<file path="src/rtl/cordic_iter.sv">
// Iterative CORDIC, one micro-rotation per enabled clock: rotation -> cos/sin, optional vectoring -> magnitude/angle (CORDIC_VECTOR_EN).
// Latency: STAGES clk_en-high cycles from the acceptance edge to out_valid.
// Backpressure: result held in HOLD until out_ready; in_ready only in IDLE; clk_en low freezes everything.
module cordic_iter #(
    parameter int W      = 19,
    parameter int FRAC   = 16,
    parameter int STAGES = 12
) (
    input  logic         clk,
    input  logic         rst,
    input  logic         clk_en,
    input  logic         in_valid,
    output logic         in_ready,
    input  logic         mode,
    input  logic [W-1:0] a_in,
    input  logic [W-1:0] b_in,
    output logic         out_valid,
    input  logic         out_ready,
    output logic [W-1:0] res_a,
    output logic [W-1:0] res_b
);

    // Two guard bits keep the un-normalised vectoring gain and the +-PI pre-rotation in range.
    localparam int IW = W + 2;
    localparam int CW = $clog2(STAGES);

    // atan(2^-i) with 32 fraction bits.
    function automatic logic [31:0] atan32(input int i);
        case (i)
            0:       return 32'hC90FDAA2;
            1:       return 32'h76B19C16;
            2:       return 32'h3EB6EBF2;
            3:       return 32'h1FD5BA9B;
            4:       return 32'h0FFAADDC;
            5:       return 32'h07FF556F;
            6:       return 32'h03FFEAAB;
            7:       return 32'h01FFFD55;
            8:       return 32'h00FFFFAB;
            9:       return 32'h007FFFF5;
            10:      return 32'h003FFFFF;
            11:      return 32'h00200000;
            12:      return 32'h00100000;
            13:      return 32'h00080000;
            14:      return 32'h00040000;
            15:      return 32'h00020000;
            default: return 32'h00000000;
        endcase
    endfunction

    // Reduce a 32-fraction-bit constant to FRAC bits, round half up.
    function automatic logic signed [IW-1:0] round_q32(input logic [33:0] v);
        logic [34:0] t;
        t = {1'b0, v} + (35'd1 << (31 - FRAC));
        return IW'(t >> (32 - FRAC));
    endfunction

    localparam logic signed [IW-1:0] PI          = round_q32(34'h3243F6A88);
    localparam logic signed [IW-1:0] NEG_PI      = -PI;
    localparam logic signed [IW-1:0] HALF_PI     = PI >>> 1;
    localparam logic signed [IW-1:0] NEG_HALF_PI = -HALF_PI;
    localparam logic signed [IW-1:0] K_GAIN      = round_q32({2'b00, 32'h9B74EDA8});
    localparam logic signed [IW:0]   SAT_MAX     = {{(IW + 2 - W){1'b0}}, {(W - 1){1'b1}}};
    localparam logic signed [IW:0]   SAT_MIN     = ~SAT_MAX;
    localparam logic [CW-1:0]        LAST        = CW'(STAGES - 1);

    function automatic logic [W-1:0] sat_w(input logic signed [IW:0] v);
        if (v > SAT_MAX)      return SAT_MAX[W-1:0];
        else if (v < SAT_MIN) return SAT_MIN[W-1:0];
        else                  return v[W-1:0];
    endfunction

    typedef enum logic [1:0] {S_IDLE, S_BUSY, S_HOLD} state_t;

    state_t                 state_q, state_d;
    logic [CW-1:0]          count_q, count_d;
    logic signed [IW-1:0]   x_q, x_d, y_q, y_d, z_q, z_d;
    logic                   neg_q, neg_d;
    logic [W-1:0]           res_a_q, res_a_d, res_b_q, res_b_d;
    logic                   out_valid_q, out_valid_d;

    logic signed [IW-1:0]   atan_tab [STAGES];
    logic signed [IW-1:0]   a_ext, theta_sat, rot_z0;
    logic                   rot_neg;
    logic signed [IW-1:0]   x_sh, y_sh, atan_cur, x_it, y_it, z_it;
    logic signed [IW:0]     x_ext, y_ext, z_ext;
    logic                   d_pos;
    logic                   vec_run;
    logic [W-1:0]           res_a_w, res_b_w;

    for (genvar g = 0; g < STAGES; g++) begin : g_atan
        localparam logic signed [IW-1:0] ATAN_G = round_q32({2'b00, atan32(g)});
        assign atan_tab[g] = ATAN_G;
    end

    assign a_ext = {{2{a_in[W-1]}}, a_in};

`ifdef CORDIC_VECTOR_EN
    logic                   vec_q, vec_d, zero_q, zero_d;
    logic signed [IW-1:0]   b_ext, vec_x0, vec_y0, vec_z0;
    logic                   vec_zero;

    assign b_ext   = {{2{b_in[W-1]}}, b_in};
    assign vec_run = vec_q;

    // Vectoring start point: fold the left half-plane over by +-PI so the iterations converge.
    always_comb begin
        vec_x0   = a_ext;
        vec_y0   = b_ext;
        vec_z0   = '0;
        vec_zero = (a_in == '0) && (b_in == '0);
        if (a_ext[IW-1]) begin
            vec_x0 = -a_ext;
            vec_y0 = -b_ext;
            vec_z0 = b_ext[IW-1] ? NEG_PI : PI;
        end
    end
`else
    logic unused_vec;
    assign unused_vec = ^{mode, b_in};
    assign vec_run    = 1'b0;
`endif

    // Rotation start point: clamp theta to +-PI, fold outer quadrants into +-PI/2 and remember to flip cos.
    always_comb begin
        theta_sat = a_ext;
        if (a_ext > PI)          theta_sat = PI;
        else if (a_ext < NEG_PI) theta_sat = NEG_PI;
        rot_z0  = theta_sat;
        rot_neg = 1'b0;
        if (theta_sat > HALF_PI) begin
            rot_z0  = PI - theta_sat;
            rot_neg = 1'b1;
        end else if (theta_sat < NEG_HALF_PI) begin
            rot_z0  = NEG_PI - theta_sat;
            rot_neg = 1'b1;
        end
    end

    // One micro-rotation; direction from z (rotation) or from the sign of y (vectoring).
    always_comb begin
        x_sh     = x_q >>> count_q;
        y_sh     = y_q >>> count_q;
        atan_cur = atan_tab[count_q];
        d_pos    = vec_run ? y_q[IW-1] : ~z_q[IW-1];
        x_it     = d_pos ? (x_q - y_sh) : (x_q + y_sh);
        y_it     = d_pos ? (y_q + x_sh) : (y_q - x_sh);
        z_it     = d_pos ? (z_q - atan_cur) : (z_q + atan_cur);
    end

    assign x_ext = {x_it[IW-1], x_it};
    assign y_ext = {y_it[IW-1], y_it};
    assign z_ext = {z_it[IW-1], z_it};

    // Saturated results taken from the final iteration's outputs.
    always_comb begin
        res_a_w = sat_w(neg_q ? -x_ext : x_ext);
        res_b_w = sat_w(vec_run ? z_ext : y_ext);
`ifdef CORDIC_VECTOR_EN
        if (vec_run && zero_q) begin
            res_a_w = '0;
            res_b_w = '0;
        end
`endif
    end

    // FSM next state and datapath load/iterate/write-out; nothing moves without clk_en.
    always_comb begin
        state_d     = state_q;
        count_d     = count_q;
        x_d         = x_q;
        y_d         = y_q;
        z_d         = z_q;
        neg_d       = neg_q;
        res_a_d     = res_a_q;
        res_b_d     = res_b_q;
        out_valid_d = out_valid_q;
`ifdef CORDIC_VECTOR_EN
        vec_d       = vec_q;
        zero_d      = zero_q;
`endif
        if (clk_en) begin
            case (state_q)
                S_IDLE: begin
                    if (in_valid) begin
                        state_d = S_BUSY;
                        count_d = '0;
                        x_d     = K_GAIN;
                        y_d     = '0;
                        z_d     = rot_z0;
                        neg_d   = rot_neg;
`ifdef CORDIC_VECTOR_EN
                        vec_d   = mode;
                        zero_d  = mode && vec_zero;
                        if (mode) begin
                            x_d   = vec_x0;
                            y_d   = vec_y0;
                            z_d   = vec_z0;
                            neg_d = 1'b0;
                        end
`endif
                    end
                end
                S_BUSY: begin
                    x_d     = x_it;
                    y_d     = y_it;
                    z_d     = z_it;
                    count_d = count_q + CW'(1);
                    if (count_q == LAST) begin
                        count_d     = '0;
                        state_d     = S_HOLD;
                        out_valid_d = 1'b1;
                        res_a_d     = res_a_w;
                        res_b_d     = res_b_w;
                    end
                end
                S_HOLD: begin
                    if (out_ready) begin
                        out_valid_d = 1'b0;
                        state_d     = S_IDLE;
                    end
                end
                default: state_d = S_IDLE;
            endcase
        end
    end

    // State register; reset drops any operation in flight regardless of clk_en.
    always_ff @(posedge clk) begin
        if (rst) begin
            state_q     <= S_IDLE;
            count_q     <= '0;
            x_q         <= '0;
            y_q         <= '0;
            z_q         <= '0;
            neg_q       <= 1'b0;
            res_a_q     <= '0;
            res_b_q     <= '0;
            out_valid_q <= 1'b0;
`ifdef CORDIC_VECTOR_EN
            vec_q       <= 1'b0;
            zero_q      <= 1'b0;
`endif
        end else begin
            state_q     <= state_d;
            count_q     <= count_d;
            x_q         <= x_d;
            y_q         <= y_d;
            z_q         <= z_d;
            neg_q       <= neg_d;
            res_a_q     <= res_a_d;
            res_b_q     <= res_b_d;
            out_valid_q <= out_valid_d;
`ifdef CORDIC_VECTOR_EN
            vec_q       <= vec_d;
            zero_q      <= zero_d;
`endif
        end
    end

    assign in_ready  = (state_q == S_IDLE);
    assign out_valid = out_valid_q;
    assign res_a     = res_a_q;
    assign res_b     = res_b_q;

endmodule

</file>
<file path="config.mk">
export PLATFORM = ihp-sg13g2
export DESIGN_NAME = cordic_iter
export DESIGN_NICKNAME = d
export VERILOG_FILES = /design/src/rtl/cordic_iter.sv
export SDC_FILE = /design/constraint.sdc
export NUM_CORES = 1
export LEC_CHECK = 0
export ABC_AREA = 1
export CORE_ASPECT_RATIO = 1.25
export CORE_MARGIN = 24
export CORE_UTILIZATION = 50
export DETAILED_ROUTE_END_ITERATION = 12
export DONT_BUFFER_PORTS = 1
export HOLD_SLACK_MARGIN = 0.05
export PLACE_DENSITY = 0.68
export SLEW_MARGIN = 20
export SYNTH_ARGS = -nofsm -noshare
export SYNTH_HDL_FRONTEND = slang
export SYNTH_SLANG_ARGS = --single-unit
</file>
<file path="constraint.sdc">
create_clock -name clk -period 3.45 [get_ports clk]
set_input_delay 0.5175 -clock clk [delete_from_list [all_inputs] [get_ports clk]]
set_output_delay 0.5175 -clock clk [all_outputs]
set_load 0.03 [all_outputs]
</file>
<file path="ihp-sg13g2_excerpts/config.mk">
# Some lines of ihp-sg13g2/config.mk
# The design's config.mk overrides what is set with ?=.
export DONT_USE_CELLS += \
sg13g2_lgcp_1 \
sg13g2_sighold \
sg13g2_slgcp_1 \
sg13g2_dfrbp_2
export MIN_ROUTING_LAYER    ?= Metal2
export MAX_ROUTING_LAYER    ?= Metal5
</file>
<file path="ihp-sg13g2_excerpts/tech.lef">
# Some lines of ihp-sg13g2/lef/sg13g2_tech.lef
LAYER Metal2
  TYPE ROUTING ;
  DIRECTION VERTICAL ;
  PITCH 0.48 ;
  WIDTH 0.20 ;
END Metal2
LAYER Metal3
  TYPE ROUTING ;
  DIRECTION HORIZONTAL ;
  PITCH 0.42 ;
  WIDTH 0.20 ;
END Metal3
LAYER Metal4
  TYPE ROUTING ;
  DIRECTION VERTICAL ;
  PITCH 0.48 ;
  WIDTH 0.20 ;
END Metal4
LAYER Metal5
  TYPE ROUTING ;
  DIRECTION HORIZONTAL ;
  PITCH 0.42 ;
  WIDTH 0.20 ;
END Metal5
# Some lines of ihp-sg13g2/lef/sg13g2_stdcell.lef
SITE CoreSite
  CLASS CORE ;
  SIZE 0.48 BY 3.78 ;
END CoreSite
</file>
<file path="ihp-sg13g2_excerpts/setRC.tcl">
# Some lines of ihp-sg13g2/setRC.tcl
# kohm/um and pF/um, for estimates until the routed wires are extracted.
set_layer_rc -layer Metal2 -resistance 2.53519E-03 -capacitance 1.69121E-04
set_layer_rc -layer Metal3 -resistance 1.54329E-03 -capacitance 1.82832E-04
set_layer_rc -layer Metal4 -resistance 6.31424E-04 -capacitance 1.66454E-04
set_layer_rc -layer Metal5 -resistance 6.84051E-04 -capacitance 8.57431E-05
set_wire_rc -signal -resistance 2.07259E-03 -capacitance 1.73072E-04
set_wire_rc -clock -resistance 2.48603E-03 -capacitance 1.44812E-04
</file>
<file path="ihp-sg13g2_excerpts/cells.lib">
/* An excerpt, not the whole library; the values are those that the flow read. Cells: for some kinds
   of gate, the type with the most instances after synthesis of the first run. Some cells of the
   worst setup path after synthesis of the first run are included. Some of that path's arcs have
   their delay table, in full. The other tables are samples, cut to their first index points.
   Everything else is left out. */
/* ihp-sg13g2/lib/sg13g2_stdcell_typ_1p20V_25C.lib */
library (sg13g2_stdcell_typ_1p20V_25C) {
  delay_model : table_lookup;
  capacitive_load_unit (1,pf);
  leakage_power_unit : "1pW";
  time_unit : "1ns";
  voltage_unit : "1V";
  input_threshold_pct_fall : 50;
  input_threshold_pct_rise : 50;
  nom_temperature : 25;
  nom_voltage : 1.2;
  output_threshold_pct_fall : 50;
  output_threshold_pct_rise : 50;
  slew_lower_threshold_pct_fall : 20;
  slew_lower_threshold_pct_rise : 20;
  slew_upper_threshold_pct_fall : 80;
  slew_upper_threshold_pct_rise : 80;
  operating_conditions (sg13g2_stdcell_typ_1p20V_25C) {
    process : 1;
    temperature : 25;
    voltage : 1.2;
  }
  power_lut_template (POWER_7x7ds1) {
    variable_1 : input_transition_time;
    variable_2 : total_output_net_capacitance;
  }
  lu_table_template (TIMING_DELAY_7x7ds1) {
    variable_1 : input_net_transition;
    variable_2 : total_output_net_capacitance;
  }
  cell (sg13g2_a21oi_1) {
    area : 9.072;
    cell_leakage_power : 114.477;
    pin (Y) {
      direction : "output";
      function : "!((A1*A2)+B1)";
      max_capacitance : 0.3;
    }
    pin (A1) {
      direction : "input";
      capacitance : 0.00301392;
    }
    pin (A2) {
      direction : "input";
      capacitance : 0.00304949;
    }
    pin (B1) {
      direction : "input";
      capacitance : 0.00287829;
    }
  }
  cell (sg13g2_inv_1) {
    area : 5.4432;
    cell_leakage_power : 63.0032;
    pin (Y) {
      direction : "output";
      function : "!(A)";
      max_capacitance : 0.3;
    }
    pin (A) {
      direction : "input";
      capacitance : 0.00286745;
    }
  }
  cell (sg13g2_nand2_1) {
    area : 7.2576;
    cell_leakage_power : 81.2456;
    pin (Y) {
      direction : "output";
      function : "!(A*B)";
      max_capacitance : 0.3;
      timing () {
        related_pin : "A";
        timing_sense : negative_unate;
        timing_type : combinational;
        cell_rise (TIMING_DELAY_7x7ds1) {
          index_1 ("0.0186, 0.0966, 0.174, 0.3294, 0.6408, 1.263, 2.5074");
          index_2 ("0.001, 0.0234, 0.039, 0.0648, 0.108, 0.18, 0.3");
          values ( \
            "0.022718, 0.0868603, 0.130096, 0.20142, 0.320847, 0.520133, 0.85146", \
            "0.0437056, 0.129513, 0.174291, 0.246105, 0.365471, 0.565524, 0.89649", \
            "0.0541793, 0.163308, 0.213434, 0.287968, 0.407899, 0.606988, 0.938816", \
            "0.0673349, 0.215685, 0.278617, 0.36541, 0.493274, 0.695091, 1.0268", \
            "0.0822709, 0.29173, 0.37664, 0.49014, 0.644312, 0.865312, 1.20561", \
            "0.0964593, 0.388683, 0.511224, 0.665425, 0.871485, 1.1448, 1.53076", \
            "0.10454, 0.507495, 0.681373, 0.905076, 1.19194, 1.56387, 2.05647" \
          );
        }
      }
      internal_power () {
        related_pin : "B";
        rise_power (POWER_7x7ds1) {
          index_1 ("0.0186, 0.0966, 0.174");
          index_2 ("0.001, 0.0234");
          values ( \
            "0.00191815, 0.00206323", \
            "0.00176814, 0.00192937", \
            "0.00188254, 0.00186873" \
          );
        }
      }
    }
    pin (A) {
      direction : "input";
      capacitance : 0.00288593;
    }
    pin (B) {
      direction : "input";
      capacitance : 0.00297812;
    }
  }
  cell (sg13g2_nor2_1) {
    area : 7.2576;
    cell_leakage_power : 82.9235;
    pin (Y) {
      direction : "output";
      function : "!(A+B)";
      max_capacitance : 0.3;
    }
    pin (A) {
      direction : "input";
      capacitance : 0.00304068;
    }
    pin (B) {
      direction : "input";
      capacitance : 0.00291906;
    }
  }
  cell (sg13g2_o21ai_1) {
    area : 9.072;
    cell_leakage_power : 126.64;
    pin (Y) {
      direction : "output";
      function : "!((A1+A2)*B1)";
      max_capacitance : 0.3;
      timing () {
        related_pin : "A1";
        timing_sense : negative_unate;
        timing_type : combinational;
        cell_rise (TIMING_DELAY_7x7ds1) {
          index_1 ("0.0186, 0.0966, 0.174, 0.3294, 0.6408, 1.263, 2.5074");
          index_2 ("0.001, 0.0234, 0.039, 0.0648, 0.108, 0.18, 0.3");
          values ( \
            "0.0668415, 0.223627, 0.330984, 0.508018, 0.804765, 1.29807, 2.12143", \
            "0.0953483, 0.256032, 0.363672, 0.540956, 0.837477, 1.33134, 2.15476", \
            "0.113884, 0.283765, 0.391799, 0.569293, 0.86581, 1.36012, 2.18272", \
            "0.14018, 0.334521, 0.447091, 0.626565, 0.923634, 1.41808, 2.24234", \
            "0.177062, 0.419033, 0.545726, 0.737104, 1.04045, 1.5361, 2.35958", \
            "0.230108, 0.545586, 0.69841, 0.92049, 1.25197, 1.76604, 2.59242", \
            "0.311662, 0.729801, 0.929623, 1.20332, 1.59581, 2.17108, 3.04503" \
          );
        }
      }
    }
    pin (A1) {
      direction : "input";
      capacitance : 0.00337155;
    }
    pin (A2) {
      direction : "input";
      capacitance : 0.0033406;
    }
    pin (B1) {
      direction : "input";
      capacitance : 0.00320963;
    }
  }
}
</file>
; ---- Word-level counts from Yosys, hierarchy flattened
; Memories as Yosys holds them, arrays and structs flattened.
; Cells that the tools add are included.
[totals]
ff_bits = 109
rom_bits = 336
inputBits = 44
out_inout_bits = 40
elab_cells = 78
memories = 1
[memory_table]
columns = memory, depth, word_bits, read_ports, rd_ports_with_merged_regs, write_ports, line_no
row1 = (no name shown), 16, 21, 1, 0, 0, 143  ; atan_cur = atan_tab[count_q];
[classes]
addsub = 10
order_cmp = 9
n_eq_ne = 6
n_shift = 2
muxes = 32
bitwise_logic = 1
n_reduce_logical = 8
[op_table]
columns = op, n
row1 = 2-to-1 mux 21 bit, 12
row2 = case mux 21 bit (2 select lines), 3
row3 = 2-to-1 mux 19 bit, 4
row4 = adder 21 bit, 3
row5 = subtractor 21 bit, 3
row6 = >>> shifter 21 x 4 -> 21 bit, 2
row7 = subtractor 19 x 21 -> 21 bit (first input constant), 2
row8 = > comparator 22 x 19 -> 1 bit (second input constant), 1
row9 = < comparator 22 x 19 -> 1 bit (second input constant), 1
row10 = 2-to-1 mux 22 bit, 1
row11 = negator 21 -> 22 bit, 1
row12 = > comparator 21 x 18 -> 1 bit (second input constant), 1
row13 = > comparator 21 x 19 -> 1 bit (second input constant), 1
row14 = < comparator 21 x 18 -> 1 bit (second input constant), 1
row15 = < comparator 21 x 19 -> 1 bit (second input constant), 1
row16 = > comparator 19 bit (second input constant), 1
row17 = < comparator 19 bit (second input constant), 1
row18 = AND reduction 3 bit, 3
row19 = 2-to-1 mux 4 bit, 2
row20 = case mux 4 bit (2 select lines), 1
row21 = AND reduction 4 bit, 2
row22 = 2-to-1 mux 2 bit, 3
row23 = inequality test 2 bit (second input constant), 3
row24 = case mux 2 bit (3 select lines), 1
row25 = 10 further kinds, 14

; ---- Longest topological paths before layout
; Gate-level depths: netlist of the first run.
[logic_depth]
word_depth = 8
depth_mapped = 44
depth_no_buf = 41

; ---- Worst setup path before layout of the first run
; No wires, ideal clock.
[synth_timing]
kind = reg-to-reg
from = register count_q[0]
to = register res_a_q[8] (netlist: res_a[8])
setup_time_ns = 0.123
t_arrival_ns = 3.068
t_required_ns = 3.327
setup_slack_ns = 0.258
path_stages_with_launch = 38
n_path_buf = 5
period_less_slack_ns = 3.192
cell_sequence = dfrbpq_1 -> buf_16 -> buf_16 -> buf_16 -> o21ai_1 -> nand2_1 -> nor2b_1 -> nor2_1 -> nand2_2 -> a21oi_1 -> xnor2_1 -> nand2b_1 -> nand2_1 -> xnor2_1 -> nand2_1 -> nor2_1 -> nor2b_1 -> nand2_1 -> (+2 left out) -> nor2_2 -> nand2_2 -> nor2_1 -> nand2_1 -> nor2b_2 -> nand2_2 -> nor2_2 -> nand3_1 -> nor2_2 -> nand2_2 -> nand2_2 -> nand2_1 -> nand2_1 -> nand2_2 -> a21oi_2 -> buf_8 -> buf_16 -> a21oi_2
[synth_between]
elab_chain_len = 8
elab_cells_between_ends = 12
classes_between = 3 x add/sub / 2 x order compare / 1 x eq/ne / 1 x shift / 4 x mux / 1 x reduce/logical
[synth_rtl]
columns = item, line_no
row1 = from (decl), 75  ; logic [CW-1:0] count_q, count_d;
row2 = from (signal assigned), 245  ; count_q <= count_d;
row3 = >>> shifter 21 x 4 -> 21 bit, 142  ; y_sh = y_q >>> count_q;
row4 = subtractor 21 bit / adder 21 bit (equally long branches), 145  ; x_it = d_pos ? (x_q - y_sh) : (x_q + y_sh);
row5 = 2-to-1 mux 21 bit, 145
row6 = negator 21 -> 22 bit, 156  ; res_a_w = sat_w(neg_q ? -x_ext : x_ext);
row7 = 2-to-1 mux 22 bit, 156
row8 = < comparator 22 x 19 -> 1 bit, 68  ; else if (v < SAT_MIN) return SAT_MIN[W-1:0];
row9 = 2-to-1 mux 19 bit, 68
row10 = 2-to-1 mux 19 bit, 67  ; if (v > SAT_MAX) return SAT_MAX[W-1:0];
row11 = to (signal assigned), 250  ; res_a_q <= res_a_d;
row12 = to (decl), 78  ; logic [W-1:0] res_a_q, res_a_d, res_b_q, res_b_d;
; Parallel ways exist; a longest one is shown, timed or not.
; A chain may end at the register's enable or synchronous reset.

; ---- Worst setup path in the final report of the first run
[layout_timing]
from = register count_q[0]
to = register res_a_q[2] (netlist: res_a[2])
; The elaborated chain is that of the path after synthesis.

; ---- The excerpt's cells in the synthesized netlist of the first run
[synth_cells_by_type]
columns = cell_type, n, total_area_um2
row1 = nand2_1, 413, 2997.4
row2 = a21oi_1, 211, 1914.2
row3 = inv_1, 157, 854.6
row4 = o21ai_1, 156, 1415.2
row5 = nor2_1, 151, 1095.9
row6 = other types (31), 769, 12929.1
row7 = total, 1857, 21206.4

; ---- Slew, load and delay along the worst setup path after synthesis of the first run
; No wires, ideal clock.
[synth_path_start]
kind = reg-to-reg
launch_clock_arrival_ns = 0.0000
[synth_path_arcs]
columns = cell_type, arc, edge_in_out, input_transition_ns, output_load_pF, cell_delay_ns
row1 = dfrbpq_1, CLK to Q, rise to fall, 0.0000, 0.0168, 0.1839
row2 = buf_16, A to X, fall to fall, 0.0597, 0.0643, 0.0940
row3 = buf_16, A to X, fall to fall, 0.0292, 0.0508, 0.0770
row4 = buf_16, A to X, fall to fall, 0.0258, 0.0354, 0.0726
row5 = o21ai_1, A1 to Y, fall to rise, 0.0228, 0.0060, 0.1035
row6 = nand2_1, A to Y, rise to fall, 0.0976, 0.0022, 0.0593
row7 = nor2b_1, B_N to Y, fall to fall, 0.0407, 0.0031, 0.0734
row8 = nor2_1, A to Y, fall to rise, 0.0246, 0.0060, 0.0728
row9 = nand2_2, B to Y, rise to fall, 0.0702, 0.0116, 0.0744
row10 = a21oi_1, A1 to Y, fall to rise, 0.0517, 0.0051, 0.0825
row11 = xnor2_1, B to Y, rise to rise, 0.0728, 0.0052, 0.1032
row12 = nand2b_1, A_N to Y, rise to rise, 0.0808, 0.0122, 0.1118
row13 = (+14 left out), --, --, --, --, --
row14 = nor2_2, B to Y, fall to rise, 0.0445, 0.0120, 0.0737
row15 = nand3_1, C to Y, rise to fall, 0.0747, 0.0087, 0.1235
row16 = nor2_2, A to Y, fall to rise, 0.1015, 0.0057, 0.0791
row17 = nand2_2, A to Y, rise to fall, 0.0544, 0.0112, 0.0618
row18 = nand2_2, A to Y, fall to rise, 0.0511, 0.0086, 0.0408
row19 = nand2_1, A to Y, rise to fall, 0.0366, 0.0028, 0.0435
row20 = nand2_1, A to Y, fall to rise, 0.0323, 0.0057, 0.0406
row21 = nand2_2, A to Y, rise to fall, 0.0430, 0.0060, 0.0460
row22 = a21oi_2, A2 to Y, fall to rise, 0.0370, 0.0087, 0.0804
row23 = buf_8, A to X, rise to rise, 0.0665, 0.0412, 0.0950
row24 = buf_16, A to X, rise to rise, 0.0358, 0.0576, 0.0755
row25 = a21oi_2, A1 to Y, rise to fall, 0.0289, 0.0014, 0.0407
[synth_path_end]
t_arrival_ns = 3.0685
t_required_ns = 3.3266
setup_slack_ns = 0.2581

==> results of run 1 <==
worst max-delay path: cells and delay by family, from the launching register on:
| kind | cells | cell delay, ns |
|---|---|---|
| compound gates | 2 | 0.23 |
| xor+xnor | 1 | 0.13 |
| buf+inv | 8 | 0.75 |
| flops | 1 | 0.21 |
| simple gates | 29 | 2.29 |
per-layer routing:
metal   track usage [%]  vias up  wire length, um
Metal2             26.1     6085            26900
Metal4            0.501        2             3880
Metal5                0        -               49
Metal3             14.7      520            20100
Metal1                -     7132                -
placed cells by master (no fill, tap or decap), types with 36 or more instances in the layout:
master      n
buf_1     502
nand2_1   336
a21oi_1   165
o21ai_1   156
inv_1     152
nand2_2   138
nor2_1    128
nand3_1   127
tiehi     109
dfrbpq_1  106
xnor2_1    77
a21oi_2    59
nand2b_1   43
xor2_1     36
area by class of cell:
cell class                 instances  area [um^2]
multi-input combinational       1457        14000
inverter                         163          938
clock buffer                      17          749
sequential                       109         5350
clock inverter                     3         16.3
tie                              109          791
fill                            2330        14900
timing repair buffer             567         4930
logic make-up (layout without fill, tap and decap cells):
group / after synthesis / in the layout / share of synthesized area (%)
AND/OR/NAND/NOR: 908 / 908 / 35.1
AO/OA/AOI/OAI: 432 / 432 / 19.8
buffers and inverters: 290 / 750 / 11.8
XOR/XNOR: 113 / 113 / 7.73
flip-flops: 109 / 109 / 25.2
multiplexers: 4 / 4 / 0.342
other: 1 / 109 / 0.0342
Yosys cell counts:
master | instances | area (um^2)
xnor2_1 | 77 | 1120
buf_8 | 7 | 165
and2_1 | 9 | 81.6
inv_1 | 157 | 855
buf_2 | 18 | 163
buf_4 | 8 | 116
inv_2 | 4 | 29.0
nor2_2 | 12 | 131
nand3_1 | 127 | 1150
nand2b_2 | 2 | 29.0
tiehi | 1 | 7.26
inv_8 | 2 | 36.3
buf_1 | 82 | 595
nand2_1 | 413 | 3000
dfrbpq_1 | 109 | 5340
nor4_2 | 1 | 21.8
nand2b_1 | 45 | 408
a221oi_1 | 22 | 319
and3_1 | 1 | 12.7
nor4_1 | 2 | 21.8
a21oi_2 | 13 | 189
mux2_1 | 4 | 72.6
nor3_1 | 14 | 127
nor2b_1 | 38 | 345
a22oi_1 | 9 | 97.6
nand3b_1 | 7 | 88.9
o21ai_1 | 156 | 1420
nand2_2 | 61 | 664
nor2b_2 | 8 | 102
nand4_1 | 5 | 54.4
buf_16 | 12 | 544
a21oi_1 | 211 | 1910
a21o_1 | 21 | 267
nor2_1 | 151 | 1100
or2_1 | 12 | 109
xor2_1 | 36 | 523
flip-flops by register name, summed over array words and instances, names as in the netlist:
register,cells
z_q,21
res_b,19
x_q,21
out_valid,1
count_q,4
neg_q,1
state_q,2
y_q,21
res_a,19
through the flow:
stage	hold WS (ns)	power, W	utilization [%]
floorplan	0.283	0.00326	-
finish	0.271	0.00530	64.3
global placement	0.296	0.00377	57.1
global route	0.254	0.00561	64.3
detailed placement	0.300	0.00382	57.1
CTS	0.268	0.00509	61.3
timing repair:
action,in CTS,in global routing
pin swaps,63,115
resized for setup,73,161
setup endpoints to repair,45,52
setup buffers,94,65
worst paths after layout:
path | startpoint | cells after the start | endpoint | slack [ns]
setup / recovery | count_q[0] | 40 | res_a[2] | -0.29
hold reg to reg | y_q[18] | 2 | y_q[18] | 0.30
hold / removal | rst | 1 | state_q[1] | 0.27
setup reg to reg | count_q[0] | 40 | res_a[2] | -0.29
report_power, final:
part / switching (W) / internal [W] / total, W
logic: 0.00132 / 0.00106 / 0.00238
clock network: 0.000407 / 0.000698 / 0.00111
registers: 0.0000300 / 0.00178 / 0.00181
total: 0.00176 / 0.00354 / 0.00530
==> flow_metrics.py, run 1 <==
metrics = {
    "clock_network": {
        "root_buffer": "buf_8",
        "cts_max_level": 4,
        "cts_buffer_depth": 2,
        "clk_latency_ns": 0.31,
        "path_clk_slew_ns": 0.03,
        "numCtsBuffers": 17,
        "cts_tree": "done",
        "cts_sinks": 109,
        "cts_hold_buf": 0,
    },
    "setup_path": {
        "path_class": "flop to flop",
        "crit_fanout": 8,
        "worstSetupEndpointType": "flop",
        "setup.worst_path.start_class": "flop",
        "cpMaxStageDelayCell": "dfrbpq_2",
        "critPathMaxStageDelay_ns": 0.21,
        "worstPathArrival_ns": 3.93,
        "crit_top_cell": "nand2_2",
        "critPathRequiredTime_ns": 3.64,
    },
    "grt": {
        "grt_pass1_wl_um": 77700,
        "grt_pass1_vias": 12600,
        "antenna_found_initial": 0,
        "overflow": 0,
        "grt_usage_pct": 9.98,
        "grt_max_degree": 61,
    },
    "routing": {
        "drc": 0,
        "viasPerCell": 5.67,
        "detail_route.iter0.violations": 916,
        "first_pass_iters": 5,
        "drt-total-wl_um": 51000,
        "ant_nets": 0,
        "avgRoutedWirePerCell_um": 21.0,
        "via_count": 13700,
    },
    "synthesis": {
        "synth_area_per_cell_um2": 11.4,
        "synth_cell_types": 36,
        "ys_ff_latch": 109,
        "synth_area_mm2": 0.0212,
        "yosysWarnings": 1,
        "synth_cells": 1857,
        "ys_seq_area_share_pct": 25.2,
    },
    "cells_and_area": {
        "drive_gt1_share_pct": 14.6,
        "syn_to_final_growth_pct": 26.4,
        "fin_area_mm2": 0.0268,
        "fin_nets": 2468,
        "n_antenna_cell": 0,
        "finalNonFillerCells": 2425,
    },
    "floorplanning": {
        "start_util_pct": 50.9,
        "core_area_mm2": 0.0417,
        "die_area_mm2": 0.0646,
        "floorplan.rows": 60,
        "io_pins": 84,
        "tapCellCount": 0,
        "fp.dieH_um": 278,
        "die_x_um": 232,
    },
    "sta": {
        "slew_headroom_pct": 79.4,
        "drv_fanout": 1,
        "tightestPinTransition_ns": 0.517,
        "fin_skew_ns": 0.00611,
        "drv_slew": 0,
        "fin_setup_tns_ns": -7.90,
        "fin_ws_ns": -0.294,
        "rsz0062_at_grt": "true",
        "period_needed_ns": 3.74,
        "max_freq_mhz": 267,
        "finalCritPeriodShare_pct": 109,
        "hold_viol_final": 0,
        "setup_violations": 38,
    },
    "outcome": {
        "failed_checks": "fanout limit, setup timing",
        "status": "complete, but fails checks",
    },
    "placed_design": {
        "placed_cells": 2262,
        "dpl_cell_area_mm2": 0.0238,
        "hpwl_um": 38900,
        "dp_slack_ns": -0.279,
        "io_buffers": 0,
        "globalplace.congestion": 0.526,
    },
    "power": {
        "ir_worst_vdd_uv": 9010,
        "leakage_nw": 1070,
        "powerDensity_mw_per_mm2": 198,
    },
    "min_path": {
        "holdCritPathClass": "input pin to flop",
    },
    "job": {
        "drv_cap": 0,
    },
}
Power figures use the tool's default switching activity.
==> run 2, diff against run 1 <==
--- a/config.mk
+++ b/config.mk
@@ -5,7 +5,6 @@
 export SDC_FILE = /design/constraint.sdc
 export NUM_CORES = 1
 export LEC_CHECK = 0
-export ABC_AREA = 1
 export CORE_ASPECT_RATIO = 1.25
 export CORE_MARGIN = 24
 export CORE_UTILIZATION = 50
==> constraint.sdc (replaced) <==
create_clock -name clk -period 3.45 [get_ports clk]
set_input_delay 0.5175 -clock clk [delete_from_list [all_inputs] [get_ports clk]]
set_output_delay 0.5175 -clock clk [all_outputs]
set_load 0.01 [all_outputs]
==> run 2 against run 1 <==
  * The run still ends with fanout limit, setup timing unresolved
  * Worst hold slack got worse by 0.0063 ns
  * Combinational power rose by 28%
  * Critical path type unchanged
  * Critical endpoint is now res_b[14]
  * Worst setup slack got worse by 0.34 ns
  * Maximum frequency fell by 8.4%
  * Core utilization fell by 1.2 points
  * Via count rose by 36%
  * Clock power rose by 5%
  * Highest routed layer unchanged
  * Critical path depth fell by 10
  * Sequential share of layout area fell by 4.3 points
  * Register-to-register slack got worse by 0.34 ns
  * Largest cell class unchanged
==> flow_metrics.py, run 2 <==
metrics = {
    "routing": {
        "ant_nets": 0,
        "viasPerCell": 6.38,
        "drt-total-wl_um": 73400,
        "detail_route.iter0.violations": 1659,
        "via_count": 18700,
        "avgRoutedWirePerCell_um": 25.0,
        "first_pass_iters": 5,
        "drc": 0,
    },
    "synthesis": {
        "synth_comb_area_leader": "simple AND/OR/NAND/NOR gates",
        "synth_area_per_cell_um2": 12.5,
        "synth_cell_types": 43,
        "synth-xor-area-share_pct": 7.86,
        "yosys.cell_count.top_type": "o21ai_1",
        "ys_seq_area_share_pct": 19.3,
        "synth_ff_type": "dfrbpq_1",
        "yosysWarnings": 1,
        "synth_top_area_share_pct": 19.3,
        "synthTopCellsByArea": "dfrbpq_1, o21ai_1, a21oi_1",
        "synthMuxAreaShare_pct": 9.70,
        "ys_top_cells_by_count": "o21ai_1, nor2_1, a21oi_1",
        "ys_ff_latch": 109,
        "synth_cells": 2210,
        "netlist.top_cell.by_area": "dfrbpq_1",
        "synthSimpleGateAreaFrac_pct": 27.7,
        "synth_compound_area_share_pct": 22.0,
        "synth_area_mm2": 0.0277,
    },
    "clock_network": {
        "path_clk_slew_ns": 0.03,
        "cts_tree": "done",
        "cts_sinks": 109,
        "clk_latency_ns": 0.32,
        "cts_hold_buf": 0,
        "root_buffer": "buf_8",
        "numCtsBuffers": 17,
        "cts_max_level": 4,
        "cts_buffer_depth": 2,
    },
    "placed_design": {
        "hpwl_um": 56200,
        "io_buffers": 0,
        "dpl_cell_area_mm2": 0.0312,
        "globalplace.congestion": 0.532,
        "dp_slack_ns": -0.493,
        "placed_cells": 2730,
    },
    "floorplanning": {
        "floorplan.rows": 68,
        "die_x_um": 259,
        "fp.dieH_um": 311,
        "start_util_pct": 51.3,
        "core_area_mm2": 0.0540,
        "die_area_mm2": 0.0805,
        "io_pins": 84,
        "tapCellCount": 0,
    },
    "sta": {
        "period_needed_ns": 4.09,
        "fin_skew_ns": 0.0112,
        "max_freq_mhz": 245,
        "finalCritPeriodShare_pct": 118,
        "drv_fanout": 1,
        "rsz0062_at_grt": "true",
        "fin_ws_ns": -0.635,
        "drv_slew": 0,
        "tightestPinTransition_ns": 0.640,
        "slew_headroom_pct": 74.5,
        "setup_violations": 54,
        "hold_viol_final": 0,
    },
    "setup_path": {
        "crit_top_cell": "buf_8",
        "r2r_slack_ns": -0.64,
        "cp.buffers_inverters": 10,
        "cpMaxStageDelayCell": "mux4_1",
        "critPathRequiredTime_ns": 3.64,
        "crit_fanout": 7,
        "path_class": "flop to flop",
        "cp_top_family": "compound AO/OA/AOI/OAI gates",
        "critPathMaxStageDelay_ns": 0.23,
        "worstPathArrival_ns": 4.27,
        "setup.worst_path.start_class": "flop",
        "worstSetupEndpointType": "flop",
    },
    "grt": {
        "grt_pass1_wl_um": 115000,
        "grt_usage_pct": 12.0,
        "grt_pass1_vias": 17400,
        "antenna_found_initial": 0,
        "grt_max_degree": 62,
        "overflow": 0,
    },
    "cells_and_area": {
        "drive_gt1_share_pct": 9.82,
        "finalNonFillerCells": 2934,
        "syn_to_final_growth_pct": 23.0,
        "layout_commonest_cell": "buf_1",
        "fin_area_mm2": 0.0341,
        "layout_common_cells": "buf_1, o21ai_1, nor2_1, nand2_1, a21oi_1",
        "fin_nets": 2965,
        "largestRegisters": "x_q x21, y_q x21, z_q x21",
        "nFillCells": 2928,
        "n_antenna_cell": 0,
    },
    "power": {
        "leakage_nw": 1440,
        "seq_power_share_pct": 30.2,
        "powerDensity_mw_per_mm2": 178,
        "p_switching_w": 0.00214,
        "power_frac_clock_pct": 19.4,
        "comb_power_share_pct": 50.4,
        "ir_worst_vdd_uv": 5640,
        "p_int_w": 0.00391,
        "switching_share_pct": 35.4,
    },
    "outcome": {
        "failed_checks": "fanout limit, setup timing",
        "status": "complete, but fails checks",
    },
    "min_path": {
        "holdCritPathClass": "input pin to flop",
    },
    "job": {
        "drv_cap": 0,
    },
}
-- run 2: logic make-up after synthesis --
logic type,after synthesis
XOR/XNOR,150
multiplexers,106
other,1
AO/OA/AOI/OAI,604
flip-flops,109
AND/OR/NAND/NOR,859
buffers and inverters,381
-- run 2: metrics by stage --
step | TNS [ns] | total power, W | hold slack [ns] | util (%)
2_1_floorplan | -5.24 | 0.00379 | 0.282 | -
3_3_place_gp | -18.16 | 0.00447 | 0.301 | 57.7
3_5_place_dp | -21.63 | 0.00454 | 0.312 | 57.7
4_1_cts | -17.82 | 0.00597 | 0.265 | 62.8
5_1_grt | -41.76 | 0.00642 | 0.243 | 63.1
6_report | -27.96 | 0.00605 | 0.265 | 63.1
-- run 2: area by class of cell --
type | instances | area (um^2) | area share (%)
clock buffer | 29 | 836 | 2.45
clock inverter | 3 | 16.3 | 0.0479
inverter | 72 | 401 | 1.18
multi-input combinational | 1719 | 19000 | 55.8
sequential | 109 | 5350 | 15.7
tie | 109 | 791 | 2.32
timing repair buffer | 893 | 7670 | 22.5
-- run 2: per-layer routing --
layer,global-route usage [%],part of all wire [%],wire [um]
Metal5,0,0.12,89
Metal4,1.14,10,7440
Metal3,16.6,39,28300
Metal2,31.7,51,37600
-- run 2: timing repair --
action,in CTS,in global routing
endpoints found under the setup margin,54,65
setup buffers,202,56
cloned,0,0
gates resized for setup,82,57
pin swaps,78,92
-- run 2: worst paths after layout --
check,from,cells after the start,end
worst max-delay path,count_q[2],30,res_b[14]
worst max register to register,count_q[2],30,res_b[14]
worst min-delay path,rst,1,z_q[13]
worst min register to register,z_q[19],2,z_q[19]
-- run 2: worst register-to-register path: cells and delay by family, from the launching register on --
family | cells | stage delay, ns
AO/OA/AOI/OAI | 10 | 1.23
buffers and inverters | 10 | 1.00
AND/OR/NAND/NOR | 7 | 0.92
multiplexers | 3 | 0.58
flip-flops | 1 | 0.22
-- run 2: power by group through the flow --
stage | Combinational, W | Clock, W | Sequential, W
global placement | 0.00263 | 0 | 0.00184
finish | 0.00305 | 0.00117 | 0.00183
detailed placement | 0.00270 | 0 | 0.00185
global route | 0.00334 | 0.00125 | 0.00183
CTS | 0.00294 | 0.00120 | 0.00183
floorplan | 0.00198 | 0 | 0.00181
==> run 3, diff against run 2 <==
--- a/config.mk
+++ b/config.mk
@@ -10,8 +10,10 @@
 export CORE_UTILIZATION = 50
 export DETAILED_ROUTE_END_ITERATION = 12
 export DONT_BUFFER_PORTS = 1
+export GPL_TIMING_DRIVEN = 0
 export HOLD_SLACK_MARGIN = 0.05
 export PLACE_DENSITY = 0.68
+export REMOVE_ABC_BUFFERS = 1
 export SLEW_MARGIN = 20
 export SYNTH_ARGS = -nofsm -noshare
 export SYNTH_HDL_FRONTEND = slang
==> run 3 against run 2 <==
  * The run still ends with fanout limit, setup timing unresolved
  * Clock skew decreased by 0.0015 ns
  * Core utilization shrank 4.6 points
  * Combinational power shrank 9.8%
  * Routed wire length grew 2.6%
  * Global-route usage increased by 0.12 points
  * Clock power fell by 5%
  * Clock-buffer cell count fell by 12
  * Worst hold slack gained 0.0021 ns
  * Worst setup slack lost 0.31 ns
  * Sequential share of layout area is 1.2 points higher
  * Sequential cell count did not move
  * Die area unchanged
  * Critical path type unchanged
  * Largest cell class unchanged
==> flow_metrics.py, run 3 (synthesis results as in run 2) <==
metrics = {
    "placed_design": {
        "dpl_cell_area_mm2": 0.0268,
        "hpwl_um": 53900,
        "globalplace.congestion": 0.487,
        "io_buffers": 0,
        "dp_slack_ns": -2.50,
    },
    "power": {
        "total_power_w": 0.00569,
        "leakage_nw": 1610,
        "ir_worst_vdd_uv": 3890,
        "powerDensity_mw_per_mm2": 180,
    },
    "sta": {
        "hold_ws_ns": 0.267,
        "drv_fanout": 1,
        "drv_slew": 0,
        "hold_viol_final": 0,
        "fin_skew_ns": 0.00971,
        "max_freq_mhz": 227,
        "rsz0062_at_grt": "true",
        "fin_ws_ns": -0.949,
        "period_needed_ns": 4.40,
        "tightestPinTransition_ns": 0.446,
        "finalCritPeriodShare_pct": 128,
        "slew_headroom_pct": 82.2,
        "setup_violations": 56,
    },
    "cells_and_area": {
        "layout_commonest_cell": "buf_1",
        "drive_gt1_share_pct": 11.5,
        "fin_nets": 2618,
        "layout_common_cells": "buf_1, o21ai_1, nor2_1, a21oi_1, nand2_1",
        "syn_to_final_growth_pct": 14.0,
        "n_antenna_cell": 0,
        "fin_area_mm2": 0.0316,
        "largestRegisters": "x_q x21, y_q x21, z_q x21",
    },
    "job": {
        "drv_cap": 0,
    },
    "setup_path": {
        "cpMaxStageDelayCell": "mux4_1",
        "worstPathArrival_ns": 4.60,
        "crit_fanout": 4,
        "critPathRequiredTime_ns": 3.65,
        "worstSetupEndpointType": "flop",
        "setup.worst_path.start_class": "flop",
        "path_class": "flop to flop",
        "crit_top_cell": "buf_1",
        "critPathMaxStageDelay_ns": 0.23,
    },
    "floorplanning": {
        "core_area_mm2": 0.0540,
        "floorplan.rows": 68,
        "die_x_um": 259,
        "die_area_mm2": 0.0805,
        "tapCellCount": 0,
        "fp.dieH_um": 311,
        "io_pins": 84,
        "start_util_pct": 51.3,
    },
    "grt": {
        "antenna_found_initial": 0,
        "grt_usage_pct": 12.1,
        "grt_max_degree": 62,
        "grt_pass1_wl_um": 114000,
        "grt_pass1_vias": 16400,
        "overflow": 0,
    },
    "clock_network": {
        "cts_tree": "done",
        "path_clk_slew_ns": 0.03,
        "cts_max_level": 4,
        "numCtsBuffers": 17,
        "cts_hold_buf": 0,
        "cts_sinks": 109,
        "clk_latency_ns": 0.32,
        "cts_buffer_depth": 2,
        "root_buffer": "buf_8",
    },
    "routing": {
        "avgRoutedWirePerCell_um": 29.2,
        "drt-total-wl_um": 75300,
        "detail_route.iter0.violations": 1773,
        "ant_nets": 0,
        "via_count": 18000,
        "drc": 0,
        "viasPerCell": 7.00,
        "first_pass_iters": 5,
    },
    "outcome": {
        "status": "complete, but fails checks",
        "failed_checks": "fanout limit, setup timing",
    },
    "min_path": {
        "holdCritPathClass": "input pin to flop",
    },
}
## run 3: cell count changes in the layout (fill, tap and decap cells not counted), moves of 4 or more
| cell | before | now |
|---|---|---|
| buf_1 | 761 | 388 |
| nor3_1 | 71 | 75 |
| mux2_1 | 64 | 60 |
| nor3_2 | 15 | 11 |
| mux2_2 | 4 | 8 |
| buf_16 | 21 | 27 |
| a21oi_2 | 56 | 36 |
| nor2b_2 | 1 | 7 |
| nor2b_1 | 23 | 17 |
| buf_4 | 17 | 27 |
| buf_8 | 46 | 41 |
| a21oi_1 | 154 | 174 |
## run 3: layer usage
| metal | global-route usage, % | routed length, um |
|---|---|---|
| Metal2 | 31.2 | 36100 |
| Metal3 | 16.2 | 28400 |
| Metal4 | 2.53 | 10700 |
| Metal5 | 0 | 109 |
## run 3: worst max-delay path: cells and delay by family, from the launching register on
kind / cells / cell delay (ns)
AOI/OAI and AO/OA: 5 / 0.58
xor gates and xnor gates: 1 / 0.14
buffers and inverters: 38 / 2.84
DFF: 1 / 0.21
muxes: 2 / 0.39
and+or+nand+nor: 2 / 0.11
## run 3: layout make-up
| cell class | instances | area, um^2 |
|---|---|---|
| Fill cell | 2900 | 22400 |
| Multi-Input combinational cell | 1719 | 18900 |
| Timing Repair Buffer | 546 | 5380 |
| Sequential cell | 109 | 5350 |
| Tie cell | 109 | 791 |
| Clock buffer | 17 | 749 |
| Inverter | 72 | 405 |
| Clock inverter | 3 | 16.3 |
## run 3: power by group
part | switching, W | internal [W] | total (W)
clock | 0.000406 | 0.000699 | 0.00111
sequential | 0.0000474 | 0.00178 | 0.00183
combinational | 0.00156 | 0.00119 | 0.00275
total | 0.00201 | 0.00367 | 0.00569
## run 3: path summary, 6_finish.rpt
| check | startpoint | end | slack, ns | cells past startpoint |
|---|---|---|---|---|
| max reg2reg | count_q[2] | y_q[5] | -0.95 | 48 |
| min | rst | state_q[1] | 0.27 | 1 |
| max | count_q[2] | y_q[5] | -0.95 | 48 |
| min reg2reg | z_q[19] | z_q[19] | 0.33 | 2 |
## run 3: metrics by stage
| step | utilization (%) | setup TNS, ns | instances |
|---|---|---|---|
| after CTS | 57.2 | -22.08 | 2556 |
| final | 58.5 | -35.47 | 2575 |
| after detailed placement | 49.5 | -115.77 | 2227 |
| after global placement | 46.6 | -270.05 | 2009 |
| after global routing | 58.5 | -48.02 | 2575 |
| after floorplan | - | -115.63 | 2009 |
## run 3: what timing repair did
action                                  in CTS  in global routing
hold endpoints to repair                     0                  0
endpoints found under the setup margin      81                 66
setup buffers                              318                 89
pin swaps                                  101                112
gates resized for setup                    211                 89
